--- config.mk ---
export PLATFORM = ihp-sg13g2
export DESIGN_NAME = idwt_stage
export DESIGN_NICKNAME = d
export VERILOG_FILES = /design/src/rtl/idwt_stage.sv
export SDC_FILE = /design/constraint.sdc
export NUM_CORES = 1
export LEC_CHECK = 0
export BUFFER_PORTS_ARGS = -buffer_cell sg13g2_buf_2
export CAP_MARGIN = 15
export CORE_MARGIN = 20
export CORE_UTILIZATION = 35
export DETAILED_ROUTE_END_ITERATION = 8
export PLACE_DENSITY_LB_ADDON = 0.15
export SLEW_MARGIN = 5
export SYNTH_ARGS = -nofsm -noshare
export SYNTH_HDL_FRONTEND = slang
export SYNTH_SLANG_ARGS = --single-unit
--- constraint.sdc ---
create_clock -name clk -period 1.9 [get_ports clk]
set_input_delay 0 -clock clk [delete_from_list [all_inputs] [get_ports clk]]
set_output_delay 0 -clock clk [all_outputs]
set_load 0.02 [all_outputs]
--- src/rtl/idwt_stage.sv ---
// idwt_stage: one level of Haar inverse-DWT synthesis; each (A, D) pair becomes two samples, A+D then A-D.
module idwt_stage #(
  parameter int DATA_W = 16,
  parameter int SHIFT  = 0,
  parameter int SAT    = 1
) (
  input  logic                     clk,
  input  logic                     reset,
  input  logic                     clk_enable,
  input  logic                     in_valid,
  output logic                     in_ready,
  input  logic signed [DATA_W-1:0] approx_in,
  input  logic signed [DATA_W-1:0] detail_in,
  output logic                     out_valid,
  input  logic                     out_ready,
  output logic signed [DATA_W-1:0] filter_out,
  output logic                     out_odd,
  output logic                     sat_flag
);
  typedef enum logic [1:0] {IDLE, EVEN, ODD} state_t;
  localparam logic [DATA_W-1:0] MAX = {1'b0, {(DATA_W-1){1'b1}}};
  localparam logic [DATA_W-1:0] MIN = {1'b1, {(DATA_W-1){1'b0}}};
  state_t state, state_nx;
  logic in_xfer, out_xfer, sum_ovf, dif_ovf;
  logic signed [DATA_W:0] sum_w, dif_w, sum_sh, dif_sh;
  logic [DATA_W-1:0] sum_r, dif_r, sum_q, dif_q;
  // Results are formed one bit wider so the sum/difference never overflows before the shift.
  assign sum_w = approx_in + detail_in;
  assign dif_w = approx_in - detail_in;
  assign sum_sh = sum_w >>> SHIFT;
  assign dif_sh = dif_w >>> SHIFT;
  assign sum_ovf = sum_sh[DATA_W] != sum_sh[DATA_W-1];
  assign dif_ovf = dif_sh[DATA_W] != dif_sh[DATA_W-1];
  assign sum_r = (sum_ovf && SAT != 0) ? (sum_sh[DATA_W] ? MIN : MAX) : sum_sh[DATA_W-1:0];
  assign dif_r = (dif_ovf && SAT != 0) ? (dif_sh[DATA_W] ? MIN : MAX) : dif_sh[DATA_W-1:0];
  assign in_xfer = in_valid & in_ready & clk_enable;
  assign out_xfer = out_valid & out_ready & clk_enable;
  always_ff @(posedge clk)
    if (reset) state <= IDLE;
    else if (clk_enable) state <= state_nx;
  always_comb
    state_nx = state == IDLE ? (in_xfer ? EVEN : IDLE) :
               state == EVEN ? (out_xfer ? ODD : EVEN) :
               out_xfer ? (in_xfer ? EVEN : IDLE) : state;
  always_comb begin
    in_ready = !reset && clk_enable && (state == IDLE || (state == ODD && out_ready));
    out_valid = state != IDLE;
    out_odd = state == ODD;
    filter_out = state == EVEN ? sum_q : state == ODD ? dif_q : '0;
  end
  always_ff @(posedge clk)
    if (reset) begin
      sum_q <= '0;
      dif_q <= '0;
      sat_flag <= 1'b0;
    end else if (in_xfer) begin
      sum_q <= sum_r;
      dif_q <= dif_r;
      sat_flag <= sat_flag | sum_ovf | dif_ovf;
    end
endmodule

-- Word-level counts from Yosys, hierarchy flattened
Index checks and enable logic that the tools add are counted.
- register bits: 35
- word-level logic and storage cells: 36
- output and inout port bits: 20
- bits of input ports: 37
- bitwise logic cells: 6
- reductions and logical operators: 9
- equality and inequality tests: 4
- muxes and demuxes: 11
- add/sub/neg operators: 2
- operators with widths (kind ; count):
    two-way mux 16 bit ; 6
    adder 16 x 16 -> 17 bit ; 1
    subtractor 16 x 16 -> 17 bit ; 1
    two-way mux 2 bit ; 4
    AND 1 bit ; 4
    logical AND 1 bit ; 3
    nonzero test 3 bit ; 1
    == test 2 x 1 -> 1 bit (second input constant) ; 1
    == test 2 bit (second input constant) ; 1
    zero test 2 bit ; 1
    != test 1 bit ; 2
    OR 1 bit ; 2
    AND reduction 2 bit ; 1
    nonzero test 2 bit ; 1
    zero test 1 bit ; 1
    logical OR 1 bit ; 1
    two-way mux 1 bit ; 1

-- Depth between registers and ports, before layout
Gate-level depths: netlist (run 1).
- word-level depth: 10
- gate-level depth with buffers: 15

-- Worst setup path after synthesis (run 1)
No wires, ideal clock.
- path type: input to register
- start point: input port detail_in[4]
- end point: register dif_q[7]
- path slack: 0.246 ns
- data required time: 1.762 ns
- stages on the path: 13
- arrival: 1.516 ns
- path buffers: 3
- cell sequence: buf_8 > xor2_1 > or4_2 > or4_1 > a21o_1 > a22oi_1 > a21o_2 > nand3_1 > a22oi_1 > buf_4 > buf_16 > nand2_2 > a221oi_1
- cells in the longest elaborated chain, start to end: 3
- elaborated cells between the ends (all ways): 4
- classes of those cells: 1 x add/sub; 1 x eq/ne; 2 x mux
- RTL lines (item ; RTL line ; text):
    start, declared ; 13 ; input logic signed [DATA_W-1:0] detail_in,
    subtractor 16 x 16 -> 17 bit (*) ; 29 ; assign dif_w = approx_in - detail_in;
    two-way mux 16 bit or != test 1 bit (tied branches) ; 35, 33 ;
    two-way mux 16 bit (*) ; 35 ; assign dif_r = (dif_ovf && SAT != 0) ? (dif_sh[DATA_W] ? MIN : MAX) : dif_sh[DATA_W-1:0];
    end signal, assigned ; 58 ; dif_q <= dif_r;
    end, declared ; 26 ; logic [DATA_W-1:0] sum_r, dif_r, sum_q, dif_q;
Mark *: on every way between the ends. The rest lies on a longest branch, timed or not.
A chain may end at the register's enable or synchronous reset.

-- Worst setup path after layout (run 1)
- start point: input port approx_in[4]
- end point: register dif_q[10]
- cells in the longest elaborated chain, start to end: 3
- elaborated cells between the ends (all ways): 4
- classes of those cells: 1 x add/sub; 1 x eq/ne; 2 x mux
- RTL lines (item ; RTL line ; text):
    start, declared ; 12 ; input logic signed [DATA_W-1:0] approx_in,
    subtractor 16 x 16 -> 17 bit (*) ; 29 ;
    two-way mux 16 bit or != test 1 bit (tied branches) ; 35, 33 ;
    two-way mux 16 bit (*) ; 35 ;
Marked as above.

==> results.cfg, run 1 <==
[run_status]
status = finished, final reports clean

[floorplan]
design.die.area_um2 = 30100
ioPinCount = 57
start_util = 0.365
die_w_um = 174
rows = 34
taps = 0
coreArea_um2 = 17100
dieHeight_um = 174

[pwr]
leakage_nw = 656
finalPower_mw = 1.89
irDropWorstVdd_v = 0.00292
powerDensity_nw_per_um2 = 278

[final_layout]
drive_gt1_frac = 0.158
nets = 616
diodes = 0
fin_area_um2 = 6820
syn_to_final_growth_pct = 9.37

[grt]
gr-total-overflow = 0
grt_pass1_vias = 3545
grt_max_degree = 9
antenna_found_initial = 0
grt_first_pass_wirelength_um = 21800
grt_util_all_layers = 0.0615

[place]
dp_slack_ns = 0.0611
port_buffers = 56
place_congestion = 0.508
placed_cell_area_um2 = 6630
dpl.hpwl_um = 11300

[timing]
finalCriticalPeriod_ns = 1.60
setup_tns_ns = 0
setup_slack_ns = 0.300
rsz0062_at_grt = no
tightest_slew_ns = 0.348
setup_viol = 0
slew_violations = 0
skew_ns = 0.00307
finalHoldViolations = 0
relSlewSlack = 0.861
fanout_violations = 0
clock.fmax_ghz = 0.625
hold_ws_ns = 0.0216
fin_crit_sh = 0.842

[clock_tree]
cts_buffers = 9
path_clk_slew_ns = 0.04
cts_tree = done
clock_path_buffers = 2
clkSinkCount = 35
root_buffer = buf_4
cts_resized = 0
htree_levels = 3
clkLatencyLatePin_ns = 0.23

[yosys]
yosysTopAreaCellShare = 0.275
synthesis.area_um2 = 6240
yosysSeqAreaShare = 0.275
yosys_warnings = 1
yosysUniqueCellTypes = 39
synth.area.top_cells = dfrbpq_1 27%, a221oi_1 7.7%, inv_1 5.7%
yosys.area.top_type = dfrbpq_1
syn_inst = 486
synth_seq_cells = 35
avgSynthCellArea_um2 = 12.8

[hold_path]
min_path_type = input port to flip-flop

[route]
vias = 3451
wl_per_cell_um = 23.4
finalWirelength_um = 13600
drt_iter0_drc = 158
drt.antenna.violating_nets = 0
remaining_drc_errors = 0
via_per_inst = 5.93
dr.pass1.iters = 4

[setup_path]
crit_required_ns = 1.98
crit_family = simple AND/OR/NAND/NOR gates
cp-end-kind = flip-flop
worstPathCellList = buf_2, xor2_1, or4_2, or4_1, a21o_1, a22oi_1, a21o_2, nand3_1, a22oi_1, buf_2, nand2_2, a221oi_1
crit_arrival_ns = 1.68
cp_slowest_stage_delay_ns = 0.27
cp_slowest_cell = or4_2
cp_num_buf_inv = 2
crit_fanout = 8
critPathLaunchType = input port
path_class = input port to flip-flop

[job]
drv_cap = 0
registers in the layout (all words and copies together), names as in the netlist:
signal    cells
dif_q        16
sat_flag      1
state         2
sum_q        16
per-stage QoR:
step | util | cells
2_1_floorplan | - | 520
3_3_place_gp | 0.388 | 566
3_5_place_dp | 0.388 | 566
4_1_cts | 0.399 | 582
5_1_grt | 0.399 | 582
6_report | 0.399 | 582
cell type report:
class / instances / area, µm²
Fill cell: 1159 / 10300
Tie cell: 35 / 254
Clock inverter: 5 / 27.2
Multi-Input combinational cell: 342 / 3550
Sequential cell: 35 / 1710
Timing Repair Buffer: 91 / 787
Inverter: 65 / 354
Clock buffer: 9 / 131
placed cells by master, fill, tap and decap left out, types with 3 or more instances in the layout:
cell,n
a21oi_1,28
tiehi,35
nand2_2,11
nor2_1,41
nor4_1,6
xnor2_1,23
and4_1,3
inv_1,70
nand2_1,37
o21ai_1,28
a21o_1,8
buf_4,9
nor3_1,21
a221oi_1,33
or4_2,3
nand2b_1,8
buf_2,60
nand3_1,12
and2_1,13
nor2b_1,8
dfrbpq_1,35
a22oi_1,25
buf_1,29
and3_1,6
xor2_1,13
or2_1,3
synth_stat cells:
cell and n:
a21oi_1 28, and3_1 6, buf_1 13, dfrbpq_1 35, nor3_2 1, buf_16 2, a21o_1 8, nor4_1 6
nor3_1 21, or4_2 3, and2_1 13, xor2_1 13, nand3_1 12, or2_2 1, or3_1 1, a21o_2 1
or2_1 3, inv_1 65, or3_2 1, dlygate4sd2_1 1, nand4_1 1, a21oi_2 2, nand2b_1 8, nor2_1 41
and4_1 3, nand2_1 37, xnor2_1 23, buf_4 14, nor2b_1 8, buf_8 6, a22oi_1 25, a221oi_1 33
and3_2 1, tiehi 1, o21ai_1 28, nand2_2 11, nor2b_2 2, or4_1 1, buf_2 7
worst reg2reg max path: cells and delay by family (launching register included):
family                 cells  stage delay [ns]
AOI/OAI and AO/OA          2             0.27
and+or+nand+nor            2             0.44
DFF                        1             0.20
buffers and inverters      3             0.45
cell families after synthesis:
kind of cell	count (synthesis)	share of synthesized area
other	1	0.00116
AOI/OAI and AO/OA	125	0.225
and+or+nand+nor	181	0.261
DFF	35	0.275
xor gates and xnor gates	36	0.0838
buffers and inverters	108	0.154
layer usage:
layer   global-route usage  share of wire  vias up  wire [µm]
Metal1                   -              -     1832          -
Metal2               0.152           0.52     1563       7080
Metal3              0.0999           0.46       56       6340
Metal4            0.000149          0.016        0        214
Metal5                   0              0        -          0
worst paths after layout:
path,start,to,slack (ns),cells after the start
max,approx_in[4],dif_q[10],0.30,12
min reg2reg,sat_flag,sat_flag,0.29,2
max reg2reg,state[1],sum_q[2],0.40,7
min,out_ready,state[1],0.02,3
timing repair:
item | 4_1_cts | 5_1_grt
setup buffers | 0 | 0
hold buffers | 2 | 0
endpoints found under the setup margin | 0 | 0
hold endpoints to repair | 3 | 0
where the power goes:
| part | total, mW | switching (mW) | internal (mW) |
|---|---|---|---|
| registers | 1.06 | 0.0130 | 1.04 |
| logic | 0.472 | 0.283 | 0.188 |
| clock network | 0.366 | 0.184 | 0.181 |
| total | 1.89 | 0.480 | 1.41 |
Note: power is estimated with default switching activity, not from simulation.
==> run 2: changes to the inputs <==
==> constraint.sdc (replaced) <==
create_clock -name clk -period 1.6 [get_ports clk]
set_input_delay 0 -clock clk [delete_from_list [all_inputs] [get_ports clk]]
set_output_delay 0 -clock clk [all_outputs]
set_load 0.02 [all_outputs]
==> run 2 against run 1 <==
  * Global-route usage grew 0.42 points
  * Critical path depth stayed put
  * Highest routed layer unchanged
  * Clock power is 22% higher
==> results.cfg, run 2 (synthesis gave the netlist of run 1 again) <==
[run_status]
status = finished, final reports clean

[pwr]
leakage_nw = 623
irDropWorstVdd_v = 0.0182
powerDensity_nw_per_um2 = 313
finalPower_mw = 2.33

[setup_path]
worstPathCellList = buf_2, nor2b_2, or4_2, or4_1, a21o_1, a22oi_1, a21o_2, nand3_1, a22oi_1, buf_4, nand2_1, a221oi_1
crit_arrival_ns = 1.58
cpMostUsedCell = a22oi_1
cp_num_buf_inv = 2
cp_slowest_cell = or4_2
crit_fanout = 8
crit_family = simple AND/OR/NAND/NOR gates
r2r_slack_ns = 0.15
cp_slowest_stage_delay_ns = 0.26
path_class = input port to flip-flop
critPathLaunchType = input port
crit_required_ns = 1.68
cp-end-kind = flip-flop

[route]
drt.antenna.violating_nets = 0
drt-metal2-wl_um = 7490
via_per_inst = 5.72
wl_per_cell_um = 22.0
wl_metal4_um = 393
drt_iter0_drc = 174
metal3_wirelength_um = 6590
remaining_drc_errors = 0
finalWirelength_um = 14500
routed.top_layer = Metal4
dr.pass1.iters = 5
vias = 3769

[clock_tree]
cts_buffers = 9
path_clk_slew_ns = 0.04
root_buffer = buf_4
clock_path_buffers = 2
clkSinkCount = 35
cts_tree = done
clkLatencyLatePin_ns = 0.22
ctsHoldBuffers = 0
htree_levels = 3

[grt]
grt_max_degree = 9
grt_pass1_vias = 3906
grt_util_all_layers = 0.0658
grt_first_pass_wirelength_um = 23600
antenna_found_initial = 0
gr-total-overflow = 0

[place]
place_congestion = 0.512
dp_slack_ns = -0.160
dpl.hpwl_um = 12100
port_buffers = 56

[final_layout]
layout_commonest_cell = buf_1
nets = 693
syn_to_final_growth_pct = 19.4
largestRegisters = dif_q: 16 flops, sum_q: 16 flops, state: 2 flops
drive_gt1_frac = 0.170
final_cell_mix = 93 x buf_1, 70 x inv_1, 69 x buf_2, 41 x nor2_1, 36 x nand2_1
diodes = 0

[floorplan]
coreArea_um2 = 17100
dieHeight_um = 174
design.die.area_um2 = 30100
taps = 0
rows = 34
start_util = 0.365
die_w_um = 174
ioPinCount = 57

[hold_path]
min_path_type = input port to flip-flop

[timing]
setup_viol = 0
slew_violations = 0
relSlewSlack = 0.915
hold_ws_ns = 0.0265
fanout_violations = 0
finalHoldViolations = 0
finalCriticalPeriod_ns = 1.50
clock.fmax_ghz = 0.668
rsz0062_at_grt = yes
skew_ns = 0.00446
tightest_slew_ns = 0.214
fin_crit_sh = 0.936
setup_slack_ns = 0.103

[job]
drv_cap = 0
==> run 2: area by class of cell <==
type | count | area, µm²
clock buffers | 9 | 131
clock inverters | 5 | 27.2
fillers | 1130 | 9640
inverters | 65 | 354
multi-input cells | 342 | 3570
flip-flops and latches | 35 | 1710
tie cells | 35 | 254
repair buffers | 168 | 1400
==> run 2: routing by layer <==
layer / vias up / track usage
Metal3: 72 / 0.106
Metal2: 1713 / 0.162
Metal5: - / 0
Metal1: 1984 / -
Metal4: 0 / 0.00119
==> run 2: final timing paths <==
check | from | endpoint | cells past startpoint
worst min register to register | sat_flag | sat_flag | 2
worst min-delay path | out_ready | state[1] | 3
worst max-delay path | detail_in[6] | dif_q[0] | 12
worst max register to register | state[1] | dif_q[6] | 8
==> run 2: worst register-to-register path, stage by stage, from the launching register on <==
cell and delay [ns]:
dfrbpq_1 0.19, inv_1 0.07, o21ai_1 0.10, nor3_1 0.18
nand2_1 0.14, buf_4 0.13, buf_1 0.14, buf_1 0.16
a221oi_1 0.18
==> run 2: what timing repair did <==
item	in CTS	in global routing
setup endpoints to repair	0	17
setup buffers	0	6
gates resized for setup	0	9
==> run 2: report_power, final <==
| part | internal (mW) | switching [mW] | total, mW |
|---|---|---|---|
| sequential | 1.24 | 0.0160 | 1.26 |
| combinational | 0.273 | 0.355 | 0.628 |
| clock | 0.216 | 0.231 | 0.448 |
| total | 1.73 | 0.602 | 2.33 |
==> run 2: stage by stage <==
stage	setup TNS (ns)	instances	utilization	instance area, µm²
after floorplan	-0.329	520	-	6530
after CTS	0	653	0.431	7370
after global routing	-0.138	659	0.436	7450
after detailed placement	-3.04	639	0.422	7210
after global placement	-1.96	639	0.422	7210
final	0	659	0.436	7450
==> run 3: changes to the inputs <==
==> constraint.sdc (replaced) <==
create_clock -name clk -period 1.4 [get_ports clk]
set_input_delay 0 -clock clk [delete_from_list [all_inputs] [get_ports clk]]
set_output_delay 0 -clock clk [all_outputs]
set_load 0.02 [all_outputs]
==> run 3 against run 2 <==
  * The flow now finishes with violations (setup timing)
  * Non-clock buffer count increased by 47
  * Register-to-register slack worse by 0.04 ns
  * Sequential share of layout area fell by 2.4 points
  * Clock-buffer cell count did not move
  * Sequential cell count stayed put
  * Critical path depth increased by 1
  * Critical endpoint unchanged
  * Largest cell class unchanged
  * Largest power group unchanged
  * Highest routed layer unchanged
==> results.cfg, run 3 (synthesis gave the netlist of run 1 again) <==
[setup_path]
path_class = input port to flip-flop
cp_slowest_stage_delay_ns = 0.22
cp.depth = 13
cp-end-kind = flip-flop
rr_worst_depth = 7
cp_slowest_cell = or4_2
crit_family = compound AO/OA/AOI/OAI gates
r2r_slack_ns = 0.11
crit_arrival_ns = 1.60
worstPathCellList = buf_2, xor2_1, or4_2, or4_1, a21o_1, a22oi_1, a21o_2, nand3_1, buf_1, a21oi_1, a21oi_2, buf_8, a221oi_1
crit_fanout = 8
critPathLaunchType = input port
cp_num_buf_inv = 3
crit_required_ns = 1.49

[floorplan]
dieHeight_um = 174
design.die.area_um2 = 30100
rows = 34
die_w_um = 174
taps = 0
ioPinCount = 57
start_util = 0.365
coreArea_um2 = 17100

[final_layout]
fin_area_um2 = 8300
diodes = 0
fill_cells = 1099
final_cell_mix = 131 x buf_1, 69 x inv_1, 62 x buf_2, 39 x nor2_1
drive_gt1_frac = 0.220
final_cells = 706
multi_input_area_um2 = 3740
syn_to_final_growth_pct = 33.1
largestRegisters = dif_q: 16 flops, sum_q: 16 flops, state: 2 flops
layout_commonest_cell = buf_1
seq_area_um2 = 1710
utilization = 0.486
nets = 740

[route]
wl_metal4_um = 313
drt.antenna.violating_nets = 0
metal3_wirelength_um = 6620
drt-metal2-wl_um = 8400
vias = 3896
drt_iter0_drc = 246
via_per_inst = 5.52
dr.pass1.iters = 4
routed.top_layer = Metal4
finalWirelength_um = 15300
remaining_drc_errors = 0
wl_per_cell_um = 21.7

[grt]
gr-total-overflow = 0
grt_util_all_layers = 0.0682
grt_pass1_vias = 3999
grt_first_pass_wirelength_um = 24200
grt_max_degree = 9
antenna_found_initial = 0

[place]
port_buffers = 56
placed_cell_area_um2 = 7460
dpl.hpwl_um = 12200
dp_cells = 659
place_congestion = 0.503

[clock_tree]
cts_buffers = 9
path_clk_slew_ns = 0.04
clock_path_buffers = 2
htree_levels = 3
root_buffer = buf_4
clkLatencyLatePin_ns = 0.23
cts_tree = done
clkSinkCount = 35

[pwr]
powerDensity_nw_per_um2 = 334
leakage_nw = 583
finalPower_mw = 2.77
irDropWorstVdd_v = 0.00836

[timing]
slew_violations = 0
finalCriticalPeriod_ns = 1.51
tightest_slew_ns = 0.221
setup_viol = 27
clock.fmax_ghz = 0.664
fanout_violations = 0
rsz0062_at_grt = yes
fin_crit_sh = 1.08
skew_ns = 0.00506
relSlewSlack = 0.912
hold_ws_ns = 0.0127
finalHoldViolations = 0
setup_slack_ns = -0.107

[run_status]
status = complete, but fails checks
violations = setup timing

[job]
drv_cap = 0

[hold_path]
min_path_type = input port to flip-flop
whs_path_depth = 3
## run 3: cell types whose count changed in the layout (fill, tap and decap cells not counted), moves of 8 or more
cell	change
a21oi_2	+8
buf_8	+13
nand2_1	-10
buf_1	+38
a21oi_1	-8
nand2_2	+10
## run 3: final timing paths
check / startpoint / end
max: approx_in[5] / dif_q[0]
min: out_ready / state[1]
max reg2reg: state[1] / sum_q[12]
min reg2reg: sat_flag / sat_flag
## run 3: worst min-delay path: stages
cell and delay, ns:
buf_2 0.06, a21o_1 0.10, a21oi_1 0.05
## run 3: per-layer routing
layer / GRT usage / vias to the layer above
Metal3: 0.106 / 54
Metal2: 0.175 / 1755
Metal1: - / 2087
Metal4: 0 / 0
Metal5: 0 / -
## run 3: per-stage QoR
stage,setup WS [ns],setup TNS [ns]
after global routing,-0.213,-5.38
after detailed placement,-0.353,-10.06
after global placement,-0.296,-8.36
after floorplan,-0.233,-4.67
final,-0.107,-1.68
after CTS,-0.0623,-0.705
## run 3: power by group
| part | internal (mW) | switching (mW) |
|---|---|---|
| logic | 0.395 | 0.444 |
| registers | 1.42 | 0.0185 |
| clock network | 0.246 | 0.251 |
| total | 2.06 | 0.713 |
## run 3: layout make-up
cell class / instances / area share
tie: 35 / 0.0306
clock inverter: 5 / 0.00328
sequential: 35 / 0.207
clock buffer: 9 / 0.0157
inverter: 65 / 0.0428
timing repair buffer: 215 / 0.251
multi-input combinational: 342 / 0.450
## run 3: timing repair
action,in CTS,in global routing
gates resized for setup,28,30
pin swaps,17,28
hold buffers,0,0
setup buffers,22,15
endpoints found under the setup margin,32,33
